## config.mk

```make
export PLATFORM = asap7
export DESIGN_NAME = dac_update_sequencer
export DESIGN_NICKNAME = d
export VERILOG_FILES = /design/src/rtl/dac_update_sequencer.sv
export SDC_FILE = /design/constraint.sdc
export NUM_CORES = 1
export LEC_CHECK = 0
export BUFFER_PORTS_ARGS = -buffer_cell BUFx2_ASAP7_75t_R
export CAP_MARGIN = 30
export CORE_MARGIN = 3
export CORE_UTILIZATION = 49
export CORNER = BC
export CTS_BUF_LIST = BUFx4_ASAP7_75t_R BUFx8_ASAP7_75t_R
export CTS_CLUSTER_SIZE = 24
export DETAILED_ROUTE_END_ITERATION = 10
export MAX_ROUTING_LAYER = M5
export PLACE_DENSITY = 0.78
export SETUP_SLACK_MARGIN = 2.0
export SYNTH_ARGS = -nofsm -noshare
export SYNTH_HDL_FRONTEND = slang
export SYNTH_SLANG_ARGS = --single-unit
```

## constraint.sdc

```tcl
# times in ps, capacitances in fF
create_clock -name clk -period 220 [get_ports clk]
set_input_delay 11 -clock clk [delete_from_list [all_inputs] [get_ports clk]]
set_output_delay 11 -clock clk [all_outputs]
set_load 0.5 [all_outputs]
```

## src/rtl/dac_update_sequencer.sv

```systemverilog
// Shares the threshold-DAC serializer between software words and the shadow-config
// channel sequencer, and supervises the start/busy handshake with a timeout.
module dac_update_sequencer #(
  parameter int               N_CH        = 8,
  parameter int               DATA_W      = 16,
  parameter int               CMD_W       = 4,
  parameter logic [CMD_W-1:0] CMD_WRITE   = CMD_W'(3),
  parameter int               REFRESH_DIV = 1000000,
  parameter int               TIMEOUT     = 1023,
  parameter int               WORD_W      = CMD_W + 4 + DATA_W
) (
  input  logic                   clk,
  input  logic                   reset_n,
  input  logic [N_CH*DATA_W-1:0] cfg_data,
  input  logic                   load_all,
  input  logic                   sw_valid,
  input  logic [WORD_W-1:0]      sw_word,
  output logic                   sw_ready,
  output logic [WORD_W-1:0]      dac_word,
  output logic                   dac_start,
  input  logic                   dac_busy,
  output logic                   seq_active,
  output logic                   timeout_err,
  input  logic                   err_clear
);

  localparam int RW = (REFRESH_DIV > 1) ? $clog2(REFRESH_DIV) : 1;
  localparam int TW = (TIMEOUT > 0) ? $clog2(TIMEOUT + 1) : 1;
  localparam logic [RW-1:0] REF_LAST = RW'((REFRESH_DIV > 0) ? REFRESH_DIV - 1 : 0);
  localparam logic [TW-1:0] TMO_LAST = TW'(TIMEOUT);
  localparam logic [3:0]    IDX_LAST = 4'(N_CH - 1);

  typedef enum logic [1:0] {IDLE, ISSUE, WAIT_HI, WAIT_LO} state_t;

  state_t            state;
  logic [3:0]        index;
  logic              seq_pending;
  logic [RW-1:0]     refresh_cnt;
  logic [TW-1:0]     tmo_cnt;
  logic              prio_sw;
  logic              grant_sw;
  logic              refresh_wrap;
  logic [DATA_W-1:0] cfg_ch [16];

  // Padding unused channel slots lets the 4-bit index address the table directly.
  for (genvar g = 0; g < 16; g++) begin : g_ch
    if (g < N_CH) begin : g_used
      assign cfg_ch[g] = cfg_data[g*DATA_W +: DATA_W];
    end else begin : g_pad
      assign cfg_ch[g] = '0;
    end
  end

  assign refresh_wrap = (REFRESH_DIV > 0) && (refresh_cnt == REF_LAST);

  always_ff @(posedge clk or negedge reset_n) begin
    if (!reset_n) begin
      state       <= IDLE;
      dac_word    <= '0;
      dac_start   <= 1'b0;
      sw_ready    <= 1'b0;
      seq_active  <= 1'b0;
      timeout_err <= 1'b0;
      seq_pending <= 1'b0;
      index       <= '0;
      refresh_cnt <= '0;
      tmo_cnt     <= '0;
      prio_sw     <= 1'b0;
      grant_sw    <= 1'b0;
    end else begin
      dac_start <= 1'b0;
      sw_ready  <= 1'b0;
      if (REFRESH_DIV > 0) refresh_cnt <= refresh_wrap ? '0 : refresh_cnt + 1'b1;

      case (state)
        IDLE: begin
          if (seq_pending && !seq_active) begin
            seq_active  <= 1'b1;
            index       <= '0;
            seq_pending <= 1'b0;
          end
          // Priority pointer flips on every grant so contention alternates.
          if (sw_valid && (!seq_active || prio_sw)) begin
            grant_sw <= 1'b1;
            prio_sw  <= ~prio_sw;
            state    <= ISSUE;
          end else if (seq_active) begin
            grant_sw <= 1'b0;
            prio_sw  <= ~prio_sw;
            state    <= ISSUE;
          end
        end
        ISSUE: begin
          dac_word  <= grant_sw ? sw_word : {CMD_WRITE, index, cfg_ch[index]};
          dac_start <= 1'b1;
          sw_ready  <= grant_sw;
          tmo_cnt   <= '0;
          state     <= WAIT_HI;
        end
        WAIT_HI: begin
          if (dac_busy) begin
            tmo_cnt <= '0;
            state   <= WAIT_LO;
          end else if (tmo_cnt == TMO_LAST) begin
            timeout_err <= 1'b1;
            state       <= IDLE;
            if (!grant_sw) begin
              seq_active <= 1'b0;
              index      <= '0;
            end
          end else begin
            tmo_cnt <= tmo_cnt + 1'b1;
          end
        end
        WAIT_LO: begin
          if (!dac_busy) begin
            state <= IDLE;
            if (!grant_sw) begin
              if (index == IDX_LAST) begin
                seq_active <= 1'b0;
                index      <= '0;
              end else begin
                index <= index + 1'b1;
              end
            end
          end else if (tmo_cnt == TMO_LAST) begin
            timeout_err <= 1'b1;
            state       <= IDLE;
            if (!grant_sw) begin
              seq_active <= 1'b0;
              index      <= '0;
            end
          end else begin
            tmo_cnt <= tmo_cnt + 1'b1;
          end
        end
        default: state <= IDLE;
      endcase

      // New requests outrank the clear from a sequence start so none is lost.
      if (load_all || refresh_wrap) seq_pending <= 1'b1;
      if (err_clear) timeout_err <= 1'b0;
    end
  end

endmodule

```

After elaboration in Yosys (flattened, before gate mapping)
Cells that the tools add are included.

word-level totals
  latch bits = 0
  input bits = 158
  memories = 0
  memory bits (read-only) = 0
  bits in writable memories = 0
  bits in registers = 67
  logic and storage cells = 95
  output and inout bits = 28

cells by class
  shift-type cells = 0
  order comparisons = 1
  multiply operators = 0
  divide/modulo/power cells = 0
  reduce and logical (&&, ||, !) cells = 18
  bitwise operators = 2
  $add $sub $neg = 3
  equal/unequal tests = 14
  mux-type cells = 45

operators with widths
  cell                                                             count
  16-bit binary-select mux with 4-bit select                       1
  16-bit 2-to-1 mux                                                2
  10-bit 2-to-1 mux                                                3
  10-bit case mux with 3 select lines                              1
  4-bit 2-to-1 mux                                                 7
  24-bit 2-to-1 mux                                                1
  20-bit by 1-bit adder with 20-bit output, second input constant  1
  20-bit equality test, second input constant                      1
  1-bit 2-to-1 mux                                                 20
  20-bit 2-to-1 mux                                                1
  3-bit != test, second input constant                             5
  4-bit case mux with 3 select lines                               1
  10-bit by 1-bit adder with 10-bit output, second input constant  1
  10-bit equality test, second input constant                      1
  2-bit 2-to-1 mux                                                 5
  3-bit nonzero test                                               3
  2-bit case mux with 4 select lines                               1
  2-bit != test, second input constant                             3
  2-bit AND reduction                                              3
  2-bit nonzero test                                               3
  5-bit >= comparator, second input constant                       1
  4-bit NOT with 5-bit output                                      1
  5-bit AND reduction                                              1
  4-bit by 1-bit adder with 4-bit output, second input constant    1
  other kinds (12)                                                 15

Longest topological paths before layout
Gate-level depths: netlist of the first run.

  depth in word-level cells = 5
  depth in mapped cells = 7
  mapped depth without buffers = 5

Least setup slack after synthesis of the first run
OpenSTA, ideal clock, no wires.

  path kind = register to register
  start point = reg refresh_cnt[0]
  end point = reg refresh_cnt[18]
  path buffers = 1
  stages on the path, launching flop included = 7
  slack = 8.0 ps
  data required time = 205.3 ps
  arrival = 197.3 ps
  setup time = 14.7 ps
  period minus slack after synthesis = 212.0 ps
  cell sequence = DFFASRHQNx1 > OR4x2 > OR3x1 > BUFx6f > OR3x2 > XOR2x2 > AND2x2

between the ends
  longest elaborated chain between the ends = 2
  elaborated cells between the ends (all ways) = 3
  classes of those cells = 1 x add/sub; 1 x eq/ne; 1 x mux

RTL lines
  what                                                                                     RTL line  RTL
  start, declared                                                                          38        logic [RW-1:0] refresh_cnt;
  start signal, assigned                                                                   73        if (REFRESH_DIV > 0) refresh_cnt <= refresh_wrap ? '0 : refresh_cnt + 1'b1;
  20-bit by 1-bit adder with 20-bit output / 20-bit equality test (equally long branches)  73, 54
  20-bit 2-to-1 mux *                                                                      73

Every way passes the cells marked *; elsewhere a longest branch is shown, timed or not.
A chain may end at the register's enable or synchronous reset.

Final worst setup path of the first run
  start point = reg refresh_cnt[7]
  end point = reg refresh_cnt[18]

The elaborated chain is that of the path after synthesis.

==> metrics, run 1 <==
M3 wire len=about 900 um; top cells by area, synth=DFFASRHQNx1 (36%), AO21x1 (8.1%), OA211x2 (7.2%); Yosys reg bits=67; Synth Flop Type=DFFASRHQNx1; fmax=roughly 4.8 GHz; sequential cell area fraction in the yosys report=0.363; CTS Root Buffer Type=BUFx4; starting density of the core=0.507; post-route ant nets=0; DRC Markers=0; share of layout cells above drive strength 1=0.501; setup TNS=0 ps; Iter 0 DRT Violations=approximately 180; Critical Path End Type=register; CP top delay family=simple AND/OR/NAND/NOR gates; Syn Inst Count=between 500 and 600; diode count=0; vias in the first global route=approximately 6100; Startpoint Class=register; Detailed Place HPWL=around 1800 um; Die Wd=17.9 um; measured slew at the worst slew-check pin=81.6 ps; IO buf count=185; post-route minimum period=~210 ps; critical-path cell list=OR4x1 -> OR3x1 -> OR3x2 -> XOR2x2 -> AND2x2; Tot GR Track Use=0.102; vias per cell=~6.5; WL final=approximately 2100 um; cell depth of the worst flop-to-flop path=5; maximum VDD drop=~9.8 mV; Final WS setup=10.1 ps; worst reg2reg setup slack=10 ps; Synth Warn #=1; Power Density=around 25000 nW/um2; htree depth=3; Critical path buffers and inverters=0; Leak=53.8 nW; final hold violation count=0; critical path depth=5; most frequent cells in the layout=BUFx2 (227), DFFASRHQNx1 (67), TIEHIx1 (67); post_cts resized=0; crit-path max cell delay=roughly 51 ps; # Max-Cap Violations=0; Final Power=between 2 and 2.5 mW; biggest area consumer among synthesized cells=DFFASRHQNx1; status=complete, no violations; crit path launch=refresh_cnt[7]; dpl ws=~13 ps; Clock Sink Count=between 60 and 70; Setup crit end=refresh_cnt[18]; DR WL M4=around 400 um; row cnt=43; commonest non-fill, non-tap cell in the layout=BUFx2; num ports=186; CP arrival=~240 ps; Final setup viols=0; Setup Fix Bufs, Post-CTS=0; total number of vias=just over 6000; asr flop ratio synth=1.00; worst skew pair latency=around 45 ps; hold buffer count at cts=between 40 and 50; largest net degree at the start of global routing=between 50 and 60; uppermost layer routed=M5; syn_area_per_cell=0.126 um2; CTS max path bufs=2; GRT overflow=0; Crit Path Category=register to register; first-pass GRT wire length=3190 um; Slew Viols, Final=0; FF-to-FF Start=refresh_cnt[7]; post-synth cell types=35; share of the synthesized area in the top cell type=0.363; worst r2r dst=refresh_cnt[18]; clock-pin slew on the worst setup and hold paths=roughly 16 ps; TritonCTS clock tree=done; Post-Syn Area=about 70 um2; RSZ-0062 raised after global routing=false; WL M2=slightly below 600 um; HP Class=primary input to register; Critical Path Fanout Max=8; GP Congestion=roughly 0.65; final worst path period share=0.954; Layout area overhead=33.3%; # nets final=between 1000 and 1500; Die Span Y=17.9 um; core footprint=roughly 140 um2; Worst slew margin=0.745; Clock Skews=between 2 and 3 ps; slowest CP cell=DFFASRHQNx1; die area=roughly 320 um2; Fin Hold WS=roughly 2.2 ps; Pre-Repair DR Iteration Count=4; DR WL/cell=between 2 and 2.5 um; required time of the critical path=254 ps; Inserted Clock Buffers=9
==> worst min path at each step <==
stage                     start            to  cells past startpoint
CTS                 sw_word[16]  dac_word[16]                      4
detailed placement    err_clear   timeout_err                      2
global route        sw_word[19]  dac_word[19]                      4
finish              sw_word[19]  dac_word[19]                      4
floorplan               reset_n     dac_start                      0
global placement      err_clear   timeout_err                      2
==> stage by stage <==
stage | util | std cells | instance area [um2]
floorplan | - | 621 | 72.8
global placement | 0.642 | 882 | 88.6
detailed placement | 0.642 | 882 | 88.6
CTS | 0.675 | 938 | 93.1
global route | 0.676 | 939 | 93.2
finish | 0.676 | 939 | 93.2
==> layer usage <==
metal | GRT usage | up-vias
M1 | - | 2417
M2 | 0.132 | 3142
M3 | 0.139 | 462
M4 | 0.0700 | 109
M5 | 0.0481 | 0
M6 | - | 0
M7 | - | -
==> power breakdown <==
part           total, mW  leakage (nW)  internal, mW  switching, mW
Sequential         0.598          7.36         0.535         0.0632
Combinational       1.44          45.2         0.749          0.696
Clock              0.308          1.16         0.154          0.155
Total               2.35          53.8          1.44          0.913
==> synthesized netlist by cell type (2+ instances only) <==
| master | count |
|---|---|
| AND2x2 | 42 |
| OR3x4 | 3 |
| OR4x1 | 4 |
| OR2x2 | 36 |
| DFFASRHQNx1 | 67 |
| OAI22x1 | 2 |
| AOI21x1 | 22 |
| AO21x1 | 65 |
| AND3x1 | 23 |
| NOR2x1 | 11 |
| OR4x2 | 2 |
| OA211x2 | 43 |
| INVx1 | 59 |
| AO32x1 | 6 |
| OR3x1 | 32 |
| NAND2x1 | 32 |
| OA21x2 | 16 |
| BUFx2 | 33 |
| AND4x1 | 2 |
| OAI21x1 | 28 |
| XNOR2x2 | 4 |
| OR5x1 | 2 |
| XOR2x2 | 9 |
==> state kept, by name, summed over array words and instances, names as in the netlist <==
name / flops
sw_ready: 1
seq_active: 1
grant_sw: 1
dac_word: 24
prio_sw: 1
refresh_cnt: 20
timeout_err: 1
tmo_cnt: 10
state: 2
index: 4
dac_start: 1
seq_pending: 1
==> cell type report <==
cell class / count / area (um2)
Clock inverter: 2 / 0.146
Timing Repair Buffer: 252 / 19.0
Sequential cell: 67 / 25.4
Multi-Input combinational cell: 392 / 39.2
Clock buffer: 13 / 1.40
Inverter: 60 / 2.64
Tie cell: 67 / 2.93
Fill cell: 753 / 44.7
Tap cell: 86 / 2.51
==> worst reg2reg max path: stages, from the launching register on <==
cell and delay [ps]:
DFFASRHQNx1 51, OR4x1 32, OR3x1 39, OR3x2 37
XOR2x2 26, AND2x2 14
==> kinds of logic (layout without fill, tap and decap cells) <==
kind of cell / count (synthesis) / after routing / share of synthesized area
other cells: 1 / 67 / 0.000626
xor+xnor: 14 / 14 / 0.0323
compound gates: 183 / 183 / 0.276
buf+inv: 95 / 327 / 0.0755
flops: 67 / 67 / 0.363
simple gates: 195 / 195 / 0.252
(Power assumes the default switching activity.)
==> inputs of run 2 (changes only) <==
--- a/config.mk
+++ b/config.mk
@@ -11,8 +11,10 @@
 export CORE_UTILIZATION = 49
 export CORNER = BC
 export CTS_BUF_LIST = BUFx4_ASAP7_75t_R BUFx8_ASAP7_75t_R
+export CTS_CLUSTER_DIAMETER = 50
 export CTS_CLUSTER_SIZE = 24
 export DETAILED_ROUTE_END_ITERATION = 10
+export HOLD_SLACK_MARGIN = 6.0
 export MAX_ROUTING_LAYER = M5
 export PLACE_DENSITY = 0.78
 export SETUP_SLACK_MARGIN = 2.0
==> metrics, run 2 (synthesis gave the netlist of run 1 again) <==
status=complete, no violations; vias per cell=6.48 (-0.70%); maximum VDD drop=9.66 mV (-1.1%); Critical Path Fanout Max=8 (unchanged); internal power=1.45 mW (+0.63%); crit-path max cell delay=51 ps (about the same); IO buf count=185 (unchanged); GRT overflow=0 (unchanged); core footprint=138 um2 (unchanged); Leak=54.7 nW (+1.7%); measured slew at the worst slew-check pin=81.2 ps (-0.460 ps); hold path depth=5 (+1); Crit Path Category=register to register; die area=322 um2 (unchanged); Net Switching=0.918 mW (+0.45%); TritonCTS clock tree=done; largest registers=dac_word x24, refresh_cnt x20, tmo_cnt x10; Critical path buffers and inverters=0 (unchanged); dpl ws=12.8 ps (unchanged); CP top delay family=simple AND/OR/NAND/NOR gates; register share of total power=0.253 (about the same); Worst slew margin=0.746 (+0.00144); cell depth of the worst flop-to-flop path=5 (unchanged); Switching Share=0.388 (-0.000432); Layout area overhead=35.5%; DRC Markers=0 (unchanged); max FFs per register=24 (unchanged); # Max-Cap Violations=0 (unchanged); total number of vias=6223 (+1.5%); worst reg2reg setup slack=10 ps (about the same); CTS max path bufs=2 (unchanged); diode count=0 (unchanged); FF-to-FF Start=refresh_cnt[7]; commonest non-fill, non-tap cell in the layout=BUFx2; post-route ant nets=0 (unchanged); crit path launch=refresh_cnt[7]; htree depth=3 (unchanged); Inserted Clock Buffers=9 (unchanged); slowest CP cell=DFFASRHQNx1; final worst path period share=0.954 (about the same); combinational fraction of design power=0.617 (+0.002); CTS Root Buffer Type=BUFx4; WL final=2110 um (+1.1%); hold path endpoint=dac_word[1]; fmax=4.76 GHz (about the same); largest net degree at the start of global routing=58 (unchanged); Slew Viols, Final=0 (unchanged); starting density of the core=0.507 (unchanged); Critical Path End Type=register; share of layout cells above drive strength 1=0.513 (+0.0120); setup TNS=0 ps (unchanged); Pre-Repair DR Iteration Count=4 (unchanged); Clock Skews=2.58 ps (+0.0447 ps); Fin Hold WS=8.11 ps (+5.87 ps); RSZ-0062 raised after global routing=false; most frequent cells in the layout=BUFx2 (248), DFFASRHQNx1 (67), TIEHIx1 (67); # nets final=1028 (+2.1%); Tot GR Track Use=0.103 (+0.00115); Min-Delay Startpoint=cfg_data[33]; worst skew pair latency=46 ps (about the same); Final setup viols=0 (unchanged); first-pass GRT wire length=3230 um (+1.3%); final hold violation count=0 (unchanged); Power Density=25000 nW/um2 (-1.1%); CP arrival=244 ps (about the same); Detailed Place HPWL=1770 um (unchanged); critical-path cell list=OR4x1 -> OR3x1 -> OR3x2 -> XOR2x2 -> AND2x2; Clock Sink Count=67 (unchanged); required time of the critical path=254 ps (about the same); num ports=186 (unchanged); worst r2r dst=refresh_cnt[18]; HP Class=primary input to register; row cnt=43 (unchanged); GP Congestion=0.650 (unchanged); clock-pin slew on the worst setup and hold paths=16 ps (about the same); Startpoint Class=register; post-route minimum period=210 ps (+0.0640 ps); Clock power frac=0.130 (about the same); DR WL/cell=2.20 um (-1.1%); vias in the first global route=6184 (+2.0%); Die Span Y=17.9 um (unchanged); Die Wd=17.9 um (unchanged); Reg with most FFs=dac_word; Final WS setup=10.1 ps (-0.0640 ps); Iter 0 DRT Violations=208 (+14%)
run 2: routing by layer:
layer  track usage  wire (um)  share of wire
M7               -          0              0
M3           0.143        918           0.44
M5          0.0469        198          0.094
M2           0.132        591           0.28
M4          0.0705        399           0.19
M6               -          0              0
run 2: tightest hold or removal path, delay by kind of cell:
kind,cells,cell delay (ps)
buffers and inverters,2,24
AOI/OAI and AO/OA,3,32
run 2: stage by stage:
step / utilization / instances / instance area [um2] / total power [mW]
floorplan: - / 621 / 72.8 / 1.72
global placement: 0.642 / 882 / 88.6 / 2.00
detailed placement: 0.642 / 882 / 88.6 / 2.01
CTS: 0.687 / 960 / 94.7 / 2.37
global route: 0.687 / 960 / 94.7 / 2.46
finish: 0.687 / 960 / 94.7 / 2.36
run 2: cell type report:
cell class | count | area, um2
clock buffers | 13 | 1.40
clock inverters | 2 | 0.146
fillers | 736 | 43.2
inverters | 60 | 2.64
multi-input cells | 392 | 39.2
flip-flops and latches | 67 | 25.4
well taps | 86 | 2.51
tie cells | 67 | 2.93
repair buffers | 273 | 20.5
run 2: power groups by stage:
stage | clock network (mW) | registers (mW) | logic [mW]
after floorplan | 0 | 0.598 | 1.12
after global placement | 0 | 0.605 | 1.39
after detailed placement | 0 | 0.608 | 1.40
after CTS | 0.311 | 0.599 | 1.46
after global routing | 0.323 | 0.604 | 1.53
final | 0.308 | 0.598 | 1.46
run 2: worst max path at each step:
stage,to,slack (ps),cells past startpoint
after floorplan,refresh_cnt[18],8,6
after global placement,refresh_cnt[18],16,5
after detailed placement,refresh_cnt[18],13,5
after CTS,refresh_cnt[18],11,5
after global routing,dac_word[6],3,5
final,refresh_cnt[18],10,5
run 2: timing repair:
action	CTS	global route
resized for setup	0	0
hold buffers	63	0
setup buffers	0	0
endpoints found under the hold margin	56	0
==> inputs of run 3 (changes only) <==
==> constraint.sdc (replaced) <==
# times in ps, capacitances in fF
create_clock -name clk -period 240 [get_ports clk]
set_input_delay 12 -clock clk [delete_from_list [all_inputs] [get_ports clk]]
set_output_delay 12 -clock clk [all_outputs]
set_load 0.5 [all_outputs]
==> metrics, run 3 (synthesis gave the netlist of run 1 again) <==
status=complete, no violations; Setup crit end=refresh_cnt[18]; worst reg2reg setup slack=12 ps (+2 ps); WL M2=626 um (+5.9%); Clock power frac=0.139 (+0.009); Crit Path Category=register to register; post_cts resized=0 (unchanged); Detailed Place HPWL=1780 um (+0.49%); TritonCTS clock tree=done; first-pass GRT wire length=3250 um (+0.40%); worst skew pair latency=46 ps (about the same); row cnt=43 (unchanged); final hold violation count=0 (unchanged); Iter 0 DRT Violations=182 (-13%); combinational fraction of design power=0.606 (-0.011); WL final=2150 um (+2.0%); core footprint=138 um2 (unchanged); vias in the first global route=6068 (-1.9%); clock-pin slew on the worst setup and hold paths=16 ps (about the same); most frequent cells in the layout=BUFx2 (246), DFFASRHQNx1 (67), TIEHIx1 (67); register share of total power=0.256 (+0.003); RSZ-0062 raised after global routing=false; Post-Layout Inst Area=93.9 um2 (-0.92%); worst r2r dst=refresh_cnt[18]; commonest non-fill, non-tap cell in the layout=BUFx2; Critical Path Fanout Max=8 (unchanged); required time of the critical path=273 ps (+19 ps); vias per cell=6.52 (+0.65%); # Max-Cap Violations=0 (unchanged); Switching Share=0.391 (+0.00289); dpl ws=15.2 ps (+2.42 ps); Cell Area, Placed=87.7 um2 (-1.0%); FF-to-FF Start=refresh_cnt[1]; Reg with most FFs=dac_word; HP Class=primary input to register; Pre-Repair DR Iteration Count=4 (unchanged); # nets final=1017 (-1.1%); Clock Sink Count=67 (unchanged); Final WS setup=11.7 ps (+1.59 ps); crit path launch=refresh_cnt[1]; post-route minimum period=228 ps (+18.4 ps); Final setup viols=0 (unchanged); Clock Skews=2.78 ps (+0.197 ps); GRT overflow=0 (unchanged); largest net degree at the start of global routing=79 (+36%); Critical Path End Type=register; Leak=53.4 nW (-2.3%); area of the multi-input gates=39.2 um2 (unchanged); Power Density=23200 nW/um2 (-6.9%); M3 wire len=944 um (+2.8%); cell depth of the worst flop-to-flop path=5 (unchanged); CTS Root Buffer Type=BUFx4; Sequential Area=25.4 um2 (unchanged); GP Congestion=0.628 (-3.3%); starting density of the core=0.507 (unchanged); diode count=0 (unchanged); Slew Viols, Final=0 (unchanged); share of layout cells above drive strength 1=0.507 (-0.00564); CP arrival=262 ps (+18 ps); internal power=1.33 mW (-8.2%); post-route ant nets=0 (unchanged); Startpoint Class=register; final worst path period share=0.951 (-0.00282); Inserted Clock Buffers=9 (unchanged); measured slew at the worst slew-check pin=107 ps (+25.6 ps); Layout area overhead=34.2%; DR WL M4=406 um (+1.8%); max FFs per register=24 (unchanged); Die Wd=17.9 um (unchanged); Worst slew margin=0.666 (-0.0800); Die Span Y=17.9 um (unchanged); largest registers=dac_word x24, refresh_cnt x20, tmo_cnt x10; Tot GR Track Use=0.103 (+0.000607); die area=322 um2 (unchanged); CTS max path bufs=2 (unchanged); total number of vias=6198 (-0.40%); fmax=4.38 GHz (-8.1%); htree depth=3 (unchanged); Final Power=2.18 mW (-7.8%); Net Switching=0.852 mW (-7.1%); maximum VDD drop=8.13 mV (-16%); setup TNS=0 ps (unchanged); IO buf count=185 (unchanged); num ports=186 (unchanged); DR WL/cell=2.26 um (+3.1%); fill count=741 (+0.68%); DRC Markers=0 (unchanged)
==> run 3: cell types whose count changed in the layout (fill, tap and decap cells not counted) <==
cell / before / now
BUFx8: 1 / 3
BUFx3: 21 / 14
BUFx2: 248 / 246
BUFx6f: 4 / 2
BUFx4: 12 / 9
INVx2: 2 / 3
INVx3: 0 / 1
==> run 3: final cells by class <==
cell class / instances / share of cell area
tap: 86 / 0.0267
inverter: 60 / 0.0281
sequential: 67 / 0.271
clock buffer: 12 / 0.0154
clock inverter: 4 / 0.00295
timing repair buffer: 262 / 0.207
tie: 67 / 0.0312
multi-input combinational: 392 / 0.418
==> run 3: power by group through the flow <==
stage	logic (mW)	clock network [mW]	registers, mW
floorplan	1.03	0	0.548
global placement	1.25	0	0.563
detailed placement	1.26	0	0.565
CTS	1.32	0.305	0.556
global route	1.38	0.317	0.563
finish	1.32	0.302	0.557
==> run 3: per-stage QoR <==
| stage | hold WS (ps) | std cells | util |
|---|---|---|---|
| 2_1_floorplan | -4.90 | 621 | - |
| 3_3_place_gp | 20.4 | 873 | 0.636 |
| 3_5_place_dp | 20.1 | 873 | 0.636 |
| 4_1_cts | 6.41 | 948 | 0.679 |
| 5_1_grt | 6.16 | 950 | 0.680 |
| 6_report | 7.04 | 950 | 0.680 |
==> run 3: metal layers <==
metal  part of all wire  GRT usage
M7                    0          -
M6                    0          -
M5                0.080     0.0406
M4                 0.19     0.0736
M3                 0.44      0.146
M2                 0.29      0.135
==> run 3: timing repair <==
action	4_1_cts	5_1_grt
hold buffers	59	2
hold endpoints to repair	59	2
setup buffers	0	0
==> run 3: critical path, stage by stage (launching register included) <==
cell and delay [ps]:
DFFASRHQNx1 54, OR4x2 42, OR3x1 40, OR3x2 37, XOR2x2 26, AND2x2 14
==> run 3: worst min-delay path by stage <==
stage,start,to,slack [ps],cells past startpoint
2_1_floorplan,reset_n,dac_start,-5,0
3_3_place_gp,err_clear,timeout_err,20,2
3_5_place_dp,err_clear,timeout_err,20,2
4_1_cts,sw_word[5],dac_word[5],6,4
5_1_grt,sw_word[18],dac_word[18],6,6
6_report,sw_word[2],dac_word[2],7,4
